## src/rtl/mips_pkg.sv

```systemverilog
// mips_pkg: op_e mnemonics, OPCODE_*/FUNCT_* encodings and loader state type shared by encoder and loader
package mips_pkg;
  typedef enum logic [3:0] {
    OP_ADD, OP_SUB, OP_AND, OP_OR, OP_SLT,
    OP_LW, OP_SW, OP_BEQ, OP_BNE, OP_ADDI, OP_SLTI, OP_ANDI, OP_ORI, OP_J
  } op_e;
  typedef enum logic [1:0] {IDLE, LOAD, DONE} load_state_e;
  localparam logic [5:0] OPCODE_RTYPE = 6'h00;
  localparam logic [5:0] OPCODE_J     = 6'h02;
  localparam logic [5:0] OPCODE_BEQ   = 6'h04;
  localparam logic [5:0] OPCODE_BNE   = 6'h05;
  localparam logic [5:0] OPCODE_ADDI  = 6'h08;
  localparam logic [5:0] OPCODE_SLTI  = 6'h0A;
  localparam logic [5:0] OPCODE_ANDI  = 6'h0C;
  localparam logic [5:0] OPCODE_ORI   = 6'h0D;
  localparam logic [5:0] OPCODE_LW    = 6'h23;
  localparam logic [5:0] OPCODE_SW    = 6'h2B;
  localparam logic [5:0] FUNCT_ADD    = 6'h20;
  localparam logic [5:0] FUNCT_SUB    = 6'h22;
  localparam logic [5:0] FUNCT_AND    = 6'h24;
  localparam logic [5:0] FUNCT_OR     = 6'h25;
  localparam logic [5:0] FUNCT_SLT    = 6'h2A;
endpackage

```

## src/rtl/instr_encode.sv

```systemverilog
// instr_encode: combinational op_i + register/imm/target fields -> 32-bit MIPS word_o and legal_o flag
module instr_encode
  import mips_pkg::*;
(
  input  logic [3:0]  op_i,
  input  logic [4:0]  rs_i,
  input  logic [4:0]  rt_i,
  input  logic [4:0]  rd_i,
  input  logic [15:0] imm_i,
  input  logic [25:0] target_i,
  output logic [31:0] word_o,
  output logic        legal_o
);
  always_comb begin
    word_o  = '0;
    legal_o = 1'b1;
    case (op_i)
      OP_ADD:  word_o = {OPCODE_RTYPE, rs_i, rt_i, rd_i, 5'd0, FUNCT_ADD};
      OP_SUB:  word_o = {OPCODE_RTYPE, rs_i, rt_i, rd_i, 5'd0, FUNCT_SUB};
      OP_AND:  word_o = {OPCODE_RTYPE, rs_i, rt_i, rd_i, 5'd0, FUNCT_AND};
      OP_OR:   word_o = {OPCODE_RTYPE, rs_i, rt_i, rd_i, 5'd0, FUNCT_OR};
      OP_SLT:  word_o = {OPCODE_RTYPE, rs_i, rt_i, rd_i, 5'd0, FUNCT_SLT};
      OP_LW:   word_o = {OPCODE_LW, rs_i, rt_i, imm_i};
      OP_SW:   word_o = {OPCODE_SW, rs_i, rt_i, imm_i};
      OP_BEQ:  word_o = {OPCODE_BEQ, rs_i, rt_i, imm_i};
      OP_BNE:  word_o = {OPCODE_BNE, rs_i, rt_i, imm_i};
      OP_ADDI: word_o = {OPCODE_ADDI, rs_i, rt_i, imm_i};
      OP_SLTI: word_o = {OPCODE_SLTI, rs_i, rt_i, imm_i};
      OP_ANDI: word_o = {OPCODE_ANDI, rs_i, rt_i, imm_i};
      OP_ORI:  word_o = {OPCODE_ORI, rs_i, rt_i, imm_i};
      OP_J:    word_o = {OPCODE_J, target_i};
      default: legal_o = 1'b0;
    endcase
  end
endmodule

```

## src/rtl/instr_loader_encoder.sv

```systemverilog
// instr_loader_encoder: encodes req_* mnemonics into imem_* writes from address 0, holds core until cpu_run; err flags illegal ops
module instr_loader_encoder
  import mips_pkg::*;
#(
  parameter  int DEPTH  = 64,
  localparam int ADDR_W = $clog2(DEPTH)
) (
  input  logic              clk,
  input  logic              reset,
  input  logic              start,
  input  logic              finish,
  input  logic              req_valid,
  output logic              req_ready,
  input  logic [3:0]        req_op,
  input  logic [4:0]        req_rs,
  input  logic [4:0]        req_rt,
  input  logic [4:0]        req_rd,
  input  logic [15:0]       req_imm,
  input  logic [25:0]       req_target,
  output logic              imem_we,
  output logic [ADDR_W-1:0] imem_addr,
  output logic [31:0]       imem_wdata,
  output logic [ADDR_W:0]   word_count,
  output logic              cpu_run,
  output logic              err
);
  localparam logic [ADDR_W:0] FULL = (ADDR_W+1)'(DEPTH);
  localparam logic [ADDR_W:0] LAST = (ADDR_W+1)'(DEPTH - 1);
  load_state_e       state_q, state_d;
  logic [ADDR_W:0]   wcnt_q, wcnt_d;
  logic [ADDR_W-1:0] addr_q, addr_d;
  logic [31:0]       wdata_q, wdata_d;
  logic              we_q, we_d, err_q, err_d;
  logic [31:0]       word;
  logic              legal, xfer;
  instr_encode u_enc (
    .op_i(req_op), .rs_i(req_rs), .rt_i(req_rt), .rd_i(req_rd),
    .imm_i(req_imm), .target_i(req_target), .word_o(word), .legal_o(legal)
  );
  assign req_ready  = (state_q == LOAD) && (wcnt_q < FULL);
  assign xfer       = req_valid & req_ready;
  // reset gates the pulse so a write registered just before reset never reaches memory
  assign imem_we    = we_q & reset;
  assign imem_addr  = addr_q;
  assign imem_wdata = wdata_q;
  assign word_count = wcnt_q;
  // hold the core off while the final word is still being written
  assign cpu_run    = (state_q == DONE) & ~we_q;
  assign err        = err_q;
  always_comb begin
    state_d = state_q;
    wcnt_d  = wcnt_q;
    addr_d  = addr_q;
    wdata_d = wdata_q;
    we_d    = 1'b0;
    err_d   = err_q;
    if (xfer) begin
      we_d  = legal;
      err_d = err_q | ~legal;
      if (legal) begin
        addr_d  = wcnt_q[ADDR_W-1:0];
        wdata_d = word;
        wcnt_d  = wcnt_q + 1'b1;
      end
    end
    case (state_q)
      LOAD: state_d = (finish || (xfer && legal && wcnt_q == LAST)) ? DONE : LOAD;
      IDLE, DONE: if (start) begin
        state_d = LOAD;
        wcnt_d  = '0;
        addr_d  = '0;
        err_d   = 1'b0;
      end
      default: state_d = IDLE;
    endcase
  end
  always_ff @(posedge clk) begin
    if (!reset) begin
      state_q <= IDLE;
      wcnt_q  <= '0;
      addr_q  <= '0;
      wdata_q <= '0;
      we_q    <= 1'b0;
      err_q   <= 1'b0;
    end else begin
      state_q <= state_d;
      wcnt_q  <= wcnt_d;
      addr_q  <= addr_d;
      wdata_q <= wdata_d;
      we_q    <= we_d;
      err_q   <= err_d;
    end
  end
endmodule

```

## config.mk

```make
export PLATFORM = asap7
export DESIGN_NAME = instr_loader_encoder
export DESIGN_NICKNAME = d
export VERILOG_FILES = /design/src/rtl/mips_pkg.sv /design/src/rtl/instr_encode.sv /design/src/rtl/instr_loader_encoder.sv
export SDC_FILE = /design/constraint.sdc
export NUM_CORES = 1
export LEC_CHECK = 0
export BUFFER_PORTS_ARGS = -buffer_cell BUFx4_ASAP7_75t_R
export CAP_MARGIN = 10
export CORE_MARGIN = 1
export CORE_UTILIZATION = 50
export CORNER = TC
export DETAILED_ROUTE_END_ITERATION = 7
export MAX_ROUTING_LAYER = M5
export PLACE_DENSITY = 0.82
export SKIP_CTS_REPAIR_TIMING = 1
export SLEW_MARGIN = 15
export SYNTH_ARGS = -nofsm -noshare
export SYNTH_HDL_FRONTEND = slang
export SYNTH_SLANG_ARGS = --single-unit
```

## constraint.sdc

```tcl
# times in ps, capacitances in fF
create_clock -name clk -period 330 [get_ports clk]
set_input_delay 99 -clock clk [delete_from_list [all_inputs] [get_ports clk]]
set_output_delay 99 -clock clk [all_outputs]
set_load 2 [all_outputs]
```

Word level (Yosys, flattened, before mapping):

Index checks and enable logic that the tools add are counted.

* flip-flop bits (word level): 49
* bits in latches: 0
* RAM bits: 0
* ROM bits: 0
* input port bits: 66
* output and inout port bits: 49
* logic and storage cells: 57
* memories kept: 0

* add/sub/neg operators: 1
* multiply operators: 0
* div/mod/pow operators: 0
* magnitude comparators: 1
* equality and inequality tests: 17
* shift-type cells: 0
* mux-type cells: 16
* bitwise operators: 6
* reduce and logical (&&, ||, !) cells: 10

Operator list (count)
* $pmux 32 s14: 1
* $mux 7: 4
* $eq 4x4->1 const B: 6
* $mux 6: 4
* $eq 4x3->1 const B: 4
* $reduce_or 14->1: 1
* $eq 4x2->1 const B: 2
* $add 7x1->7 const B: 1
* $eq 7x6->1 const B: 1
* $lt 7x7->1 const B: 1
* $eq 4x1->1 const B: 1
* $logic_not 4->1: 1
* $mux 1: 4
* $mux 2: 2
* $pmux 2 s2: 1
* $reduce_and 2->1: 2
* $and 1x1->1: 3
* $logic_and 1x1->1: 3
* $eq 2x1->1 const B: 1
* $eq 2x2->1 const B: 1
* $logic_not 2->1: 1
* $ne 2x2->1 const B: 1
* $not 1->1: 2
* $reduce_or 2->1: 1
* 2 further kinds: 2

Logic depth before layout (Yosys ltp):

Gate-level depths: netlist (run 1).

* depth in word-level cells: 8
* depth in mapped cells: 7
* gate-level depth less buffers: 4

Modules after synthesis:

A second synthesis (run 1) with hierarchy kept.

* cell total of the unflattened synthesis: 326
* area total of the unflattened synthesis: 39.512 um^2

Modules (own cells, without submodules)
* instr_loader_encoder: instances 1, cells an instance 230, area each 29.787 um^2, sequential area each 14.288 um^2
* instr_encode: instances 1, cells an instance 96, area each 9.725 um^2, sequential area each 0.000 um^2

Worst setup path after synthesis (run 1):

OpenSTA, ideal clock, no wires.

* path kind: input to register
* start point: input req_op[3]
* end point: register wdata_q[29] (netlist: imem_wdata[29])
* library setup time: 21.0 ps
* data arrival time: 275.5 ps
* required time: 309.0 ps
* path slack: 33.5 ps
* cell stages on the path: 6
* path buffers: 3
* cells stage by stage: BUFx3 AND3x1 OR5x1 BUFx3 BUFx2 AOI211x1

* longest elaborated chain between the ends: 4
* elaborated cells on any way between the ends: 18
* those cells by class: eq/ne (13); mux (2); reduce/logical (3)

Ends and longest elaborated chain
* start: declaration: RTL line instr_loader_encoder.sv:14 `input logic [3:0] req_op,`
* $eq 4x1->1, or another cell as far along: RTL line instr_encode.sv:17 `case (op_i)`
* $reduce_or 14->1 (no source line)
* $mux 1: RTL line instr_encode.sv:17
* $reduce_and 2->1 (no source line)
* end signal: assignment: RTL line instr_loader_encoder.sv:89 `wdata_q <= wdata_d;`
* end: declaration: RTL line instr_loader_encoder.sv:32 `logic [31:0] wdata_q, wdata_d;`

Several ways; a longest one is shown, not always the timed one.
A chain may end at the register's enable or synchronous reset.

Worst setup path after layout (run 1):

* start point: register state_q[0]
* end point: output req_ready

* longest elaborated chain between the ends: 2

Ends and longest elaborated chain
* start: declaration: RTL line instr_loader_encoder.sv:29 `load_state_e state_q, state_d;`
* start signal: assignment: RTL line instr_loader_encoder.sv:86 `state_q <= state_d;`
* $eq 2x1->1: RTL line instr_loader_encoder.sv:40 `assign req_ready = (state_q == LOAD) && (wcnt_q < FULL);`
* $logic_and 1x1->1: RTL line instr_loader_encoder.sv:40
* end: declaration: RTL line instr_loader_encoder.sv:13 `output logic req_ready,`

Every way passes these cells.

==> flow_metrics.py, run 1 <==
metrics = {
    "global_route": {
        "grt_pass1_vias": 2939,
        "track_usage_pct": 12.3,
        "grt_start_max_net_pins": 34,
        "grt_pass1_wl_mm": 1.35,
        "grt-ovfl-total": 0,
    },
    "yosys": {
        "synth.avg_cell_area_um2": 0.127,
        "yosysTopAreaCell": "DFFHQNx1",
        "yosysSeqAreaShare_pct": 38.1,
        "ys_seq_elements": 48,
        "syn_inst": 290,
        "ys_types": 28,
        "synthesis.nets": 356,
        "synthesis.area_um2": 36.8,
        "yosysWarnings": 1,
        "synth_area_leaders": "DFFHQNx1, OA211x2, AO221x1, INVx1, OA21x2",
        "yosysTopAreaCellShare_pct": 38.1,
    },
    "routing": {
        "post_drt_wl_per_cell_um": 1.83,
        "routed_wl_um": 849,
        "via_count": 3087,
        "drc": 0,
        "first_iter_violations": 111,
        "dr.pass1.iters": 4,
        "antenna_left": 0,
        "drt-vias-per-instance": 6.67,
    },
    "floorplanning": {
        "rows": 31,
        "core_um2": 71.4,
        "die_h_um": 10.6,
        "die_w_um": 10.6,
        "start_util_pct": 51.5,
        "dieArea_um2": 112,
        "ioPinCount": 115,
    },
    "worst_setup_path": {
        "r2r_cells": 5,
        "reg2reg_from": "state_q[1]$_SDFFE_PN0P_",
        "critPathMaxFanout": 7,
        "reg2reg_to": "imem_wdata[25]$_SDFFE_PN0P_",
        "crit_type": "reg2out",
        "rrSetupSlack_ps": 71,
        "cp-end-kind": "output port",
        "arrival_ps": 223,
        "start_kind": "flip-flop",
        "critPathRequiredTime_ps": 231,
    },
    "sta": {
        "skew_ps": 6.34,
        "holdWs_ps": 58.8,
        "fmax_mhz": 3110,
        "fin_setup_tns_ps": 0,
        "grt_setup_unrepaired": "false",
        "worst_pin_slew_ps": 87.8,
        "finalHoldViolations": 0,
        "fin_crit_sh_pct": 97.4,
        "slew_headroom_pct": 72.6,
        "slew_viol_final": 0,
        "setup_viol": 0,
        "period_needed_ps": 322,
    },
    "cells_and_area": {
        "diodes": 0,
        "multiInputGateArea_um2": 18.5,
        "drive_above_1_share_pct": 52.9,
        "area_delta_synth_final_pct": 37.5,
        "final_nets": 466,
        "regArea_um2": 14.0,
        "fill_cells": 380,
    },
    "place": {
        "gp_congestion": 0.535,
        "dpl.hpwl_um": 669,
        "port_buffers": 113,
    },
    "clocking": {
        "htreeDepth": 2,
        "clockBufferDepth": 2,
        "clk_latency_ps": 57,
        "clock_sinks": 48,
        "cts_tree": "done",
        "clock_tree.root_cell": "BUFx2",
        "path_clk_slew_ps": 43,
        "cts_buffers": 5,
    },
    "outcome": {
        "status": "completed",
    },
    "pwr": {
        "irDropWorstVdd_mv": 2.43,
        "power.density_mw_per_mm2": 7300,
        "p_total_uw": 369,
        "p_leak_nw": 51.7,
    },
    "hold_path": {
        "min-delay-start": "imem_wdata[29]$_SDFFE_PN0P_",
        "hold_class": "reg2reg",
        "hold_depth": 1,
        "hold_path_end": "imem_wdata[29]$_SDFFE_PN0P_",
    },
    "job": {
        "maxCapViolations": 0,
    },
}
==> state kept, by name, summed over array words and instances, names as in the netlist <==
register,count
we_q,1
state_q,2
imem_addr,6
word_count,7
err,1
imem_wdata,31
==> power breakdown <==
part / internal, mW / switching, mW
sequential: 0.183 / 0.00318
combinational: 0.0569 / 0.0391
clock: 0.0324 / 0.0545
==> worst max-delay path: stages (launching register included) <==
cell      delay (ps)
DFFHQNx1          80
INVx1             25
AND3x1            32
BUFx4             28
==> stage by stage <==
step	cell area (µm²)	util, %	std cells	worst slack, ps
after floorplan	36.8	-	290	33.5
after global placement	49.8	69.8	455	16.1
after detailed placement	49.8	69.8	455	13.3
after CTS	50.5	70.8	463	7.15
after global routing	50.5	70.8	463	0.480
final	50.5	70.8	463	8.47
==> cell usage after synthesis <==
master and number:
AO21x1 10, BUFx2 17, TIELOx1 1, AO32x1 6, BUFx3 7, AND2x2 17, AO221x1 19, OAI21x1 4
DFFHQNx1 48, OR2x2 2, NAND3x1 1, NAND2x1 6, OR3x1 11, XOR2x2 2, OR5x1 2, AND5x1 1
AND4x1 1, OR4x1 1, AO31x2 1, OA31x2 7, INVx1 53, AND3x1 18, AOI211x1 1, XNOR2x2 3
OA21x2 17, NOR2x1 5, AOI21x1 1, OA211x2 28
==> layout make-up <==
cell class	instances	share of cell area, %
Clock buffer	7	1.27
Clock inverter	1	0.144
Inverter	53	4.59
Multi-Input combinational cell	164	36.7
Sequential cell	48	27.7
Tap cell	62	3.58
Tie cell	1	0.0866
Timing Repair Buffer	127	25.9
==> cell usage in the layout, fill, tap and decap left out <==
cell type / instances
OA211x2: 28
NOR2x1: 5
OR4x1: 1
OA21x2: 17
AOI21x1: 1
AND2x2: 17
TIELOx1: 1
XOR2x2: 2
BUFx6f: 6
BUFx4: 113
BUFx3: 8
INVx3: 1
NAND3x1: 1
OAI21x1: 4
AO221x1: 19
XNOR2x2: 3
OA31x2: 7
OR5x1: 2
INVx1: 53
AO21x1: 10
NAND2x1: 6
DFFHQNx1: 48
OR2x2: 2
AND5x1: 1
BUFx2: 6
OR3x1: 11
AND4x1: 1
AOI211x1: 1
AND3x1: 18
BUFx10: 1
AO31x2: 1
AO32x1: 6
==> logic make-up after synthesis <==
logic type	count (synthesis)	share of synthesized area, %
xor+xnor	5	2.18
compound gates	94	32.3
flops	48	38.1
simple gates	65	16.0
buf+inv	77	11.3
other cells	1	0.119
==> per-layer routing <==
layer / wire length (µm) / share of wire, % / global-route usage, %
M7: 0 / 0 / -
M5: 56 / 6.6 / 4.41
M6: 0 / 0 / -
M4: 99 / 12 / 3.47
M3: 372 / 44 / 17.1
M2: 321 / 38 / 21.3
==> worst max path at each step <==
| stage | from | to | slack [ps] |
|---|---|---|---|
| 2_1_floorplan | req_op[3] | imem_wdata[29]$_SDFFE_PN0P_ | 34 |
| 3_3_place_gp | req_op[2] | imem_wdata[23]$_SDFFE_PN0P_ | 16 |
| 3_5_place_dp | req_op[2] | imem_wdata[16]$_SDFFE_PN0P_ | 13 |
| 4_1_cts | state_q[0]$_SDFFE_PN0P_ | req_ready | 7 |
| 5_1_grt | state_q[0]$_SDFFE_PN0P_ | req_ready | 0.5 |
| 6_report | state_q[0]$_SDFFE_PN0P_ | req_ready | 8 |
Note: power is estimated with default switching activity, not from simulation.
==> inputs of run 2 (changes only) <==
Settings changed: CORE_ASPECT_RATIO set to 0.8, SETUP_SLACK_MARGIN set to 15.0.
==> run 2 against run 1 <==
  * Cell area did not move
  * Routed wire length rose by 4.6%
  * Die area increased by 0.19%
  * Core utilization decreased by 0.83 points
  * Worst setup slack better by 14 ps
  * Highest routed layer unchanged
==> flow_metrics.py, run 2 (same netlist as run 1, synthesis figures left out) <==
metrics = {
    "pwr": {
        "power.density_mw_per_mm2": 7190,
        "irDropWorstVdd_mv": 2.23,
        "power.internal_uw": 264,
        "share_seq_of_total_power_pct": 51.2,
        "p_leak_nw": 51.9,
        "combPwrFrac_pct": 26.9,
        "pwr-share-clk_pct": 21.8,
        "switching_share_pct": 27.4,
        "power.switching_uw": 99.4,
    },
    "sta": {
        "worst_pin_slew_ps": 88.1,
        "period_needed_ps": 307,
        "setup_viol": 0,
        "fmax_mhz": 3250,
        "fin_setup_tns_ps": 0,
        "slew_viol_final": 0,
        "holdWs_ps": 59.5,
        "finalHoldViolations": 0,
        "skew_ps": 5.29,
        "grt_setup_unrepaired": "false",
        "slew_headroom_pct": 72.5,
        "fin_crit_sh_pct": 93.2,
    },
    "cells_and_area": {
        "final_cell_mix": "BUFx4, INVx1, DFFHQNx1",
        "largest_register_ffs": 31,
        "drive_above_1_share_pct": 53.6,
        "area_delta_synth_final_pct": 37.5,
        "final_nets": 469,
        "final_common_cell": "BUFx4",
        "diodes": 0,
    },
    "place": {
        "port_buffers": 113,
        "dpl.hpwl_um": 692,
        "gp_congestion": 0.543,
    },
    "worst_setup_path": {
        "cp_num_buf_inv": 2,
        "critPathMaxFanout": 6,
        "crit_path_max_incr_delay_ps": 81,
        "start_kind": "flip-flop",
        "crit_type": "reg2out",
        "critPathRequiredTime_ps": 231,
        "crit_family": "flip-flops",
        "crit_chain": "INVx2 -> AND3x1 -> BUFx4f",
        "cp-end-kind": "output port",
        "arrival_ps": 208,
        "critical_path.slowest_cell": "DFFHQNx2",
    },
    "job": {
        "maxCapViolations": 0,
    },
    "clocking": {
        "clk_latency_ps": 57,
        "cts_buffers": 5,
        "path_clk_slew_ps": 44,
        "cts_tree": "done",
        "clockBufferDepth": 2,
        "clock_tree.root_cell": "BUFx2",
        "clock_sinks": 48,
        "htreeDepth": 2,
    },
    "floorplanning": {
        "die_h_um": 9.67,
        "dieArea_um2": 112,
        "die_w_um": 11.6,
        "core_um2": 72.3,
        "rows": 28,
        "ioPinCount": 115,
        "start_util_pct": 50.9,
    },
    "global_route": {
        "grt_start_max_net_pins": 34,
        "grt-ovfl-total": 0,
        "track_usage_pct": 12.5,
        "grt_pass1_wl_mm": 1.38,
        "grt_pass1_vias": 2989,
    },
    "routing": {
        "drc": 0,
        "dr.pass1.iters": 4,
        "via_count": 3267,
        "first_iter_violations": 125,
        "routed_wl_um": 888,
        "post_drt_wl_per_cell_um": 1.93,
        "drt-vias-per-instance": 7.12,
        "antenna_left": 0,
    },
    "outcome": {
        "status": "completed",
    },
    "hold_path": {
        "hold_class": "reg2reg",
    },
}
==> run 2: worst reg2reg max path, stage delays in order (launching register included) <==
cell and delay [ps]:
DFFHQNx1 68, INVx1 21, OR5x1 63, BUFx6f 32
AO221x1 41, OA211x2 35
==> run 2: power groups by stage <==
stage	Combinational, mW	Sequential [mW]	Clock [mW]
after floorplan	0.0551	0.194	0
after global placement	0.0963	0.194	0
after detailed placement	0.0969	0.194	0
after CTS	0.0972	0.186	0.0799
after global routing	0.102	0.186	0.0841
final	0.0978	0.186	0.0793
==> run 2: path summary, 6_finish.rpt <==
check	depth (start not counted)	slack (ps)	to	startpoint
max	3	23	req_ready	state_q[0]$_SDFFE_PN0P_
min	1	59	imem_wdata[29]$_SDFFE_PN0P_	imem_wdata[29]$_SDFFE_PN0P_
max reg2reg	5	70	imem_wdata[10]$_SDFFE_PN0P_	state_q[1]$_SDFFE_PN0P_
min reg2reg	1	59	imem_wdata[29]$_SDFFE_PN0P_	imem_wdata[29]$_SDFFE_PN0P_
==> run 2: final cells by class <==
| class | instances | area (µm²) |
|---|---|---|
| multi-input combinational | 164 | 18.5 |
| tap | 56 | 1.63 |
| tie | 1 | 0.0437 |
| sequential | 48 | 14.0 |
| clock inverter | 1 | 0.102 |
| fill | 389 | 21.7 |
| clock buffer | 6 | 0.481 |
| inverter | 53 | 2.33 |
| timing repair buffer | 130 | 13.4 |
==> run 2: per-layer routing <==
metal	GRT usage, %	routed length [µm]	vias to the layer above
M5	3.82	53	0
M4	3.39	102	58
M3	16.5	359	251
M7	-	0	-
M1	-	-	1239
M2	23.4	372	1719
M6	-	0	0
==> run 2: metrics by stage <==
step | util (%) | setup WS [ps] | area, µm² | instances | total power, mW
after floorplan | - | 33.5 | 36.8 | 290 | 0.249
after global placement | 68.9 | 9.50 | 49.8 | 451 | 0.290
after detailed placement | 68.9 | 6.27 | 49.8 | 451 | 0.291
after CTS | 69.8 | 8.43 | 50.4 | 458 | 0.363
after global routing | 69.9 | 17.3 | 50.5 | 459 | 0.372
final | 69.9 | 22.5 | 50.5 | 459 | 0.363
